--- src/rtl/csa_sub_serial.sv ---
// csa_sub_serial: multi-cycle carry-skip subtractor, one BLOCK-bit slice per clock
module csa_sub_serial #(
    parameter int WIDTH = 32,
    parameter int BLOCK = 8
) (
    input  logic             clk,
    input  logic             rst_n,
    input  logic             in_valid,
    output logic             in_ready,
    input  logic [WIDTH-1:0] a,
    input  logic [WIDTH-1:0] b,
    input  logic             bin,
    output logic             out_valid,
    input  logic             out_ready,
    output logic [WIDTH-1:0] diff,
    output logic             bout,
    output logic             ovf,
    output logic             zero
);
    localparam int NBLK = WIDTH / BLOCK;
    localparam int CW = $clog2(NBLK + 1);
    typedef enum logic [1:0] {IDLE, BUSY, DONE} state_t;
    state_t state, state_nx;
    logic [WIDTH-1:0] a_r, b_r, diff_nx;
    logic [BLOCK-1:0] a_k, nb_k, p, sum;
    logic [CW-1:0] cnt;
    logic c, rc, c_nx, last;
    // current slice: ripple sum, with the carry skipping the slice when every bit propagates
    always_comb begin
        a_k = a_r[cnt*BLOCK +: BLOCK];
        nb_k = ~b_r[cnt*BLOCK +: BLOCK];
        p = a_k ^ nb_k;
        {rc, sum} = {1'b0, a_k} + {1'b0, nb_k} + {{BLOCK{1'b0}}, c};
        c_nx = &p ? c : rc;
        diff_nx = diff;
        diff_nx[cnt*BLOCK +: BLOCK] = sum;
        last = cnt == CW'(NBLK - 1);
    end
    // state register
    always_ff @(posedge clk) begin
        if (!rst_n) state <= IDLE;
        else state <= state_nx;
    end
    // next state and handshake outputs
    always_comb begin
        state_nx = state;
        if (state == IDLE && in_valid) state_nx = BUSY;
        if (state == BUSY && last) state_nx = DONE;
        if (state == DONE && out_ready) state_nx = IDLE;
        in_ready = state == IDLE;
        out_valid = state == DONE;
    end
    // operand capture, per-slice accumulation and flag generation on the last slice
    always_ff @(posedge clk) begin
        if (!rst_n) begin
            a_r <= '0;
            b_r <= '0;
            c <= 1'b0;
            cnt <= '0;
            diff <= '0;
            bout <= 1'b0;
            ovf <= 1'b0;
            zero <= 1'b0;
        end else if (state == IDLE && in_valid) begin
            a_r <= a;
            b_r <= b;
            c <= ~bin;
            cnt <= '0;
        end else if (state == BUSY) begin
            diff <= diff_nx;
            c <= c_nx;
            cnt <= last ? cnt : cnt + 1'b1;
            if (last) begin
                bout <= ~c_nx;
                ovf <= (a_r[WIDTH-1] != b_r[WIDTH-1]) && (diff_nx[WIDTH-1] != a_r[WIDTH-1]);
                zero <= ~|diff_nx;
            end
        end
    end
endmodule

--- config.mk ---
export PLATFORM = asap7
export DESIGN_NAME = csa_sub_serial
export DESIGN_NICKNAME = d
export VERILOG_FILES = /design/src/rtl/csa_sub_serial.sv
export SDC_FILE = /design/constraint.sdc
export NUM_CORES = 1
export LEC_CHECK = 0
export BUFFER_PORTS_ARGS = -buffer_cell BUFx2_ASAP7_75t_R
export CAP_MARGIN = 15
export CORE_MARGIN = 2.5
export CORE_UTILIZATION = 53
export CORNER = TC
export DETAILED_ROUTE_END_ITERATION = 8
export PLACE_DENSITY_LB_ADDON = 0.05
export SLEW_MARGIN = 20
export SYNTH_ARGS = -nofsm -noshare
export SYNTH_HDL_FRONTEND = slang
export SYNTH_SLANG_ARGS = --single-unit
export TNS_END_PERCENT = 50
--- constraint.sdc ---
# times in ps, capacitances in fF
create_clock -name clk -period 710 [get_ports clk]
set_input_delay 35.5 -clock clk [delete_from_list [all_inputs] [get_ports clk]]
set_output_delay 35.5 -clock clk [all_outputs]
set_load 0.5 [all_outputs]
==> results of run 1 <==
-- metrics by stage --
| stage | util (%) | area, um2 |
|---|---|---|
| finish | 63.3 | 99.4 |
| detailed placement | 59.0 | 92.5 |
| CTS | 63.3 | 99.4 |
| floorplan | - | 85.7 |
| global placement | 59.0 | 92.5 |
| global route | 63.3 | 99.4 |
-- state kept, by name, summed over array words and instances (netlist names) --
register,count
diff,32
ovf,1
bout,1
zero,1
state,2
c,1
b_r,32
cnt,3
a_r,32
-- cell type report --
cell class	count	area (um2)
inverters	66	2.95
clock buffers	10	1.12
well taps	92	2.68
repair buffers	181	13.3
multi-input cells	452	47.7
clock inverters	6	0.904
flip-flops and latches	105	30.6
fillers	886	57.6
-- kinds of logic after synthesis --
logic type,share of synthesized area [%]
AO/OA/AOI/OAI,34.1
XOR/XNOR,1.70
adder cells (fa/ha/maj),0.782
buffers and inverters,8.59
flip-flops,35.7
AND/OR/NAND/NOR,19.1
-- timing repair --
item,CTS,global route
hold buffers,66,0
hold endpoints to repair,65,0
endpoints found under the setup margin,0,0
-- worst register-to-register path, stage by stage, from the launching register on --
cell and delay [ps]:
DFFHQNx2 104, BUFx3 55, NAND2x1 14, OA211x2 38, AOI21x1 19, OR2x2 27
FAx1 115, NOR2x1 32, AND5x1 45, AND5x1 42, AND5x1 36, AND5x1 38
AND5x1 40, OA211x2 27, AO32x2 27
-- worst max-delay path by stage --
stage	end	slack [ps]
detailed placement	zero	37
global placement	zero	48
finish	zero	38
floorplan	zero	30
CTS	zero	42
global route	zero	23
-- cell usage after synthesis (4+ instances only) --
library cell / count / area [um2]
AO21x1: 78 / 6.82
AND3x1: 13 / 1.14
AND2x2: 23 / 2.01
AOI21x1: 7 / 0.816
OR3x1: 13 / 1.14
OAI21x1: 11 / 1.28
AO32x1: 9 / 1.05
AND4x1: 6 / 0.612
NAND2x1: 82 / 7.17
OR2x2: 8 / 0.700
BUFx2: 45 / 3.28
OA211x2: 118 / 13.8
OA22x2: 4 / 0.583
AO211x2: 6 / 1.40
INVx1: 64 / 2.80
AND5x1: 5 / 0.583
NOR2x1: 20 / 1.75
NAND3x1: 4 / 0.642
XNOR2x2: 7 / 1.12
DFFHQNx1: 105 / 30.6
BUFx3: 4 / 0.350
OA21x2: 12 / 1.22
-- per-layer routing --
| metal | global-route usage, % | vias up | part of all wire, % |
|---|---|---|---|
| M7 | 0 | - | 0 |
| M6 | 0 | 0 | 0 |
| M5 | 2.48 | 0 | 3.7 |
| M4 | 3.28 | 69 | 11 |
| M3 | 14.9 | 464 | 46 |
| M2 | 18.4 | 3632 | 39 |
| M1 | - | 2685 | - |
-- power by group through the flow --
stage / clock network, mW / logic (mW) / registers (mW)
after global placement: 0 / 0.130 / 0.206
after global routing: 0.107 / 0.144 / 0.199
after CTS: 0.103 / 0.138 / 0.199
final: 0.102 / 0.138 / 0.199
after floorplan: 0 / 0.109 / 0.204
after detailed placement: 0 / 0.131 / 0.206
==> results.toml, run 1 <==
[status]
outcome = "finished, final reports clean"

[critical_path]
worst_path_most_repeated_cell = "AND5x1"
cp_max_fo = 22
worstSetupStartpointType = "flop"
critPathKind = "reg -> reg"
critPathMaxStageDelay_ps = 115
path_buf_inv = 1
reg2reg_slack_ps = 38
cp_top_family = "simple AND/OR/NAND/NOR gates"
cpMaxStageDelayCell = "FAx1"
crit_start = "cnt[1]"
r2r_end = "zero"
arrival_ps = 728
crit_path_cell_trace = "BUFx3, NAND2x1, OA211x2, AOI21x1, OR2x2, FAx1, NOR2x1, AND5x1, AND5x1, AND5x1, AND5x1, AND5x1, OA211x2, AO32x2"
end_kind = "flop"
worst-path-stages = 14
r2r_cells = 14
reg2reg_from = "cnt[1]"
cp_data_required_time_ps = 766

[sta]
tightest_slew_ps = 210
finalClockSkew_ps = 6.79
fmax_ghz = 1.49
max_slew_margin_pct = 34.5
min_period_over_period_pct = 94.6
rsz0062_at_grt = "false"
setup_slack_ps = 38.3
setup_viol = 0
finalMaxSlewViolations = 0
hold_viol = 0
timing.setup.tns_ps = 0
fin_crit_ps = 672
whs_ps = 8.09

[die]
start_util_pct = 54.6
die_h_um = 17.7
fp.dieW_um = 17.7
core_area_um2 = 157
die_area_um2 = 314
ioPinCount = 106
rows = 46

[routing]
dr_wl_m4_um = 243
ant_nets = 0
via_count = 6850
drt_iter0_markers = 209
drt-pass1-iter-count = 4
routed-wl-m3_um = 973
vias_per_cell = 7.51
wirelength_um = 2140
drc = 0
wl_per_cell_um = 2.34
drt-m2-wl_um = 841

[logic_synthesis]
ys_types = 42
avgSynthCellArea_um2 = 0.126
synthesis.area_um2 = 85.7
mappedNetlistNets = 749
synth-seq-cells = 105
synth-async-reset-ratio_pct = 0
yosysSeqAreaShare_pct = 35.7
synthFlopType = "DFFHQNx1"
synth_warnings = 1
synthCells = 678

[placed_design]
dp_slack_ps = 37.1
hpwl_um = 1580
gp_congestion = 0.575
portBuffers = 105
dp.cells = 830

[cts]
cts_buffer_depth = 2
numCtsBuffers = 9
clock-sinks = 105
cts_tree = "built"
worstSkewPairLatency_ps = 71
path_clk_slew_ps = 34
cts_root_buf = "BUFx4"
ctsResizeCount = 0
postCtsSetupRepairBufs = 0
cts-htree-levels = 3

[power]
p_switching_mw = 0.145
pwr-share-comb_pct = 31.5
leakagePower_nw = 87.9
peakVddDrop_uv = 1240
p_total_mw = 0.439
power_frac_clock_pct = 23.2
p_per_area_mw_per_mm2 = 4410
power_frac_seq_pct = 45.3
internal_power_mw = 0.293
switching_share_pct = 33.2

[grt]
grt_pass1_wl_um = 3300
grt_pass1_vias = 6216
grt_start_max_net_pins = 105
gr-total-overflow = 0
track_usage_pct = 8.01

[worst_hold_path]
worstHoldEndpoint = "a_r[29]"
hold_start = "a[29]"
hold_depth = 3
hp-class = "in -> reg"

[layout]
drive_above_1_share_pct = 47.3
final_common_cell = "BUFx2"
final_nets = 886
final_cell_mix = "BUFx2 (171), OA211x2 (118), DFFHQNx1 (104)"
layout.cells.non_filler = 912
areaGrowthSynthToFinish_pct = 15.9
n_antenna_cell = 0

[run]
maxCapViolations = 0
Power figures use the tool's default switching activity.
==> run 2, diff against run 1 <==
--- a/config.mk
+++ b/config.mk
@@ -10,6 +10,7 @@
 export CORE_MARGIN = 2.5
 export CORE_UTILIZATION = 53
 export CORNER = TC
+export CTS_BUF_LIST = BUFx2_ASAP7_75t_R BUFx4_ASAP7_75t_R BUFx8_ASAP7_75t_R
 export DETAILED_ROUTE_END_ITERATION = 8
 export PLACE_DENSITY_LB_ADDON = 0.05
 export SLEW_MARGIN = 20
==> results.toml, run 2 (synthesized netlist as in run 1, its figures left out) <==
[status]
outcome = "finished, final reports clean"

[cts]
ctsResizeCount = 0
postCtsSetupRepairBufs = 0
path_clk_slew_ps = 33
cts_buffer_depth = 2
worstSkewPairLatency_ps = 70
clock-sinks = 105
cts-htree-levels = 3
numCtsBuffers = 9
postCtsHoldBufs = 66
cts_root_buf = "BUFx4"
cts_tree = "built"

[die]
die_h_um = 17.7
start_util_pct = 54.6
fp.dieW_um = 17.7
die_area_um2 = 314
ioPinCount = 106
rows = 46
core_area_um2 = 157

[grt]
gr-total-overflow = 0
track_usage_pct = 8.01
grt_pass1_wl_um = 3300
grt_pass1_vias = 6218
grt_start_max_net_pins = 105

[placed_design]
hpwl_um = 1580
portBuffers = 105
gp_congestion = 0.575

[routing]
top_layer = "M5"
wl_per_cell_um = 2.34
routed-wl-m3_um = 968
drc = 0
drt_iter0_markers = 184
wirelength_um = 2140
vias_per_cell = 7.58
ant_nets = 0
via_count = 6914
dr_wl_m4_um = 231
drt-pass1-iter-count = 4
drt-m2-wl_um = 857

[critical_path]
arrival_ps = 729
cp_data_required_time_ps = 766
critPathMaxStageDelay_ps = 114
reg2reg_slack_ps = 37
cp_max_fo = 22
worst_path_most_repeated_cell = "AND5x1"
end_kind = "flop"
worstSetupStartpointType = "flop"
critPathKind = "reg -> reg"
crit_path_cell_trace = "BUFx3, NAND2x1, OA211x2, AOI21x1, OR2x2, FAx1, NOR2x1, AND5x1, AND5x1, AND5x1, AND5x1, AND5x1, OA211x2, AO32x2"
cpMaxStageDelayCell = "FAx1"

[sta]
finalMaxSlewViolations = 0
finalClockSkew_ps = 5.99
setup_viol = 0
hold_viol = 0
min_period_over_period_pct = 94.8
tightest_slew_ps = 213
fmax_ghz = 1.49
fin_crit_ps = 673
max_slew_margin_pct = 33.6
timing.setup.tns_ps = 0
rsz0062_at_grt = "false"

[power]
p_switching_mw = 0.146
pwr-share-comb_pct = 31.9
p_per_area_mw_per_mm2 = 4370
leakagePower_nw = 87.7
switching_share_pct = 33.6
internal_power_mw = 0.288
p_total_mw = 0.433
peakVddDrop_uv = 1290
power_frac_seq_pct = 45.8
power_frac_clock_pct = 22.2

[layout]
n_antenna_cell = 0
areaGrowthSynthToFinish_pct = 15.7
final_nets = 886
largestRegisters = "a_r (32), b_r (32), diff (32)"
final_common_cell = "BUFx2"
drive_above_1_share_pct = 47.3
final_cell_mix = "BUFx2 (171), OA211x2 (118), DFFHQNx1 (104)"
fillCellCount = 886

[worst_hold_path]
hp-class = "in -> reg"

[run]
maxCapViolations = 0
run 2: power groups by stage:
| stage | Clock (mW) | Combinational, mW | Sequential (mW) |
|---|---|---|---|
| global placement | 0 | 0.130 | 0.206 |
| CTS | 0.0977 | 0.138 | 0.199 |
| finish | 0.0964 | 0.138 | 0.199 |
| global route | 0.102 | 0.144 | 0.199 |
| detailed placement | 0 | 0.131 | 0.206 |
| floorplan | 0 | 0.109 | 0.204 |
run 2: area by class of cell:
type / instances / area (um2) / share of cell area (%)
clock buffer: 9 / 0.919 / 0.926
inverter: 66 / 2.95 / 2.97
tap: 92 / 2.68 / 2.70
sequential: 105 / 30.6 / 30.9
multi-input combinational: 452 / 47.7 / 48.1
timing repair buffer: 181 / 13.3 / 13.4
clock inverter: 7 / 0.962 / 0.970
run 2: final timing paths:
kind              startpoint     end  cells after the start
hold / removal          a[3]  a_r[3]                      3
setup / recovery      cnt[1]    zero                     14
setup reg to reg      cnt[1]    zero                     14
hold reg to reg         bout    bout                      2
run 2: critical path, delay by kind of cell, from the launching register on:
family                   cells  cell delay (ps)
buffers and inverters        1               54
adder cells (fa/ha/maj)      1              114
AO/OA/AOI/OAI                4              110
AND/OR/NAND/NOR              8              272
flip-flops                   1              104
run 2: stage by stage:
step	util (%)	hold WS (ps)	cell area [um2]	std cells	worst slack, ps
floorplan	-	39.3	85.7	678	29.6
global placement	59.0	58.1	92.5	830	48.3
detailed placement	59.0	58.2	92.5	830	37.1
CTS	63.2	6.47	99.2	912	42.5
global route	63.2	4.07	99.2	912	23.4
finish	63.2	8.72	99.2	912	37.0
run 2: per-layer routing:
metal  GRT usage [%]  vias to the layer above
M1                 -                     2685
M2              18.3                     3716
M3              14.9                      438
M4              3.28                       75
M5              2.48                        0
M6                 0                        0
M7                 0                        -
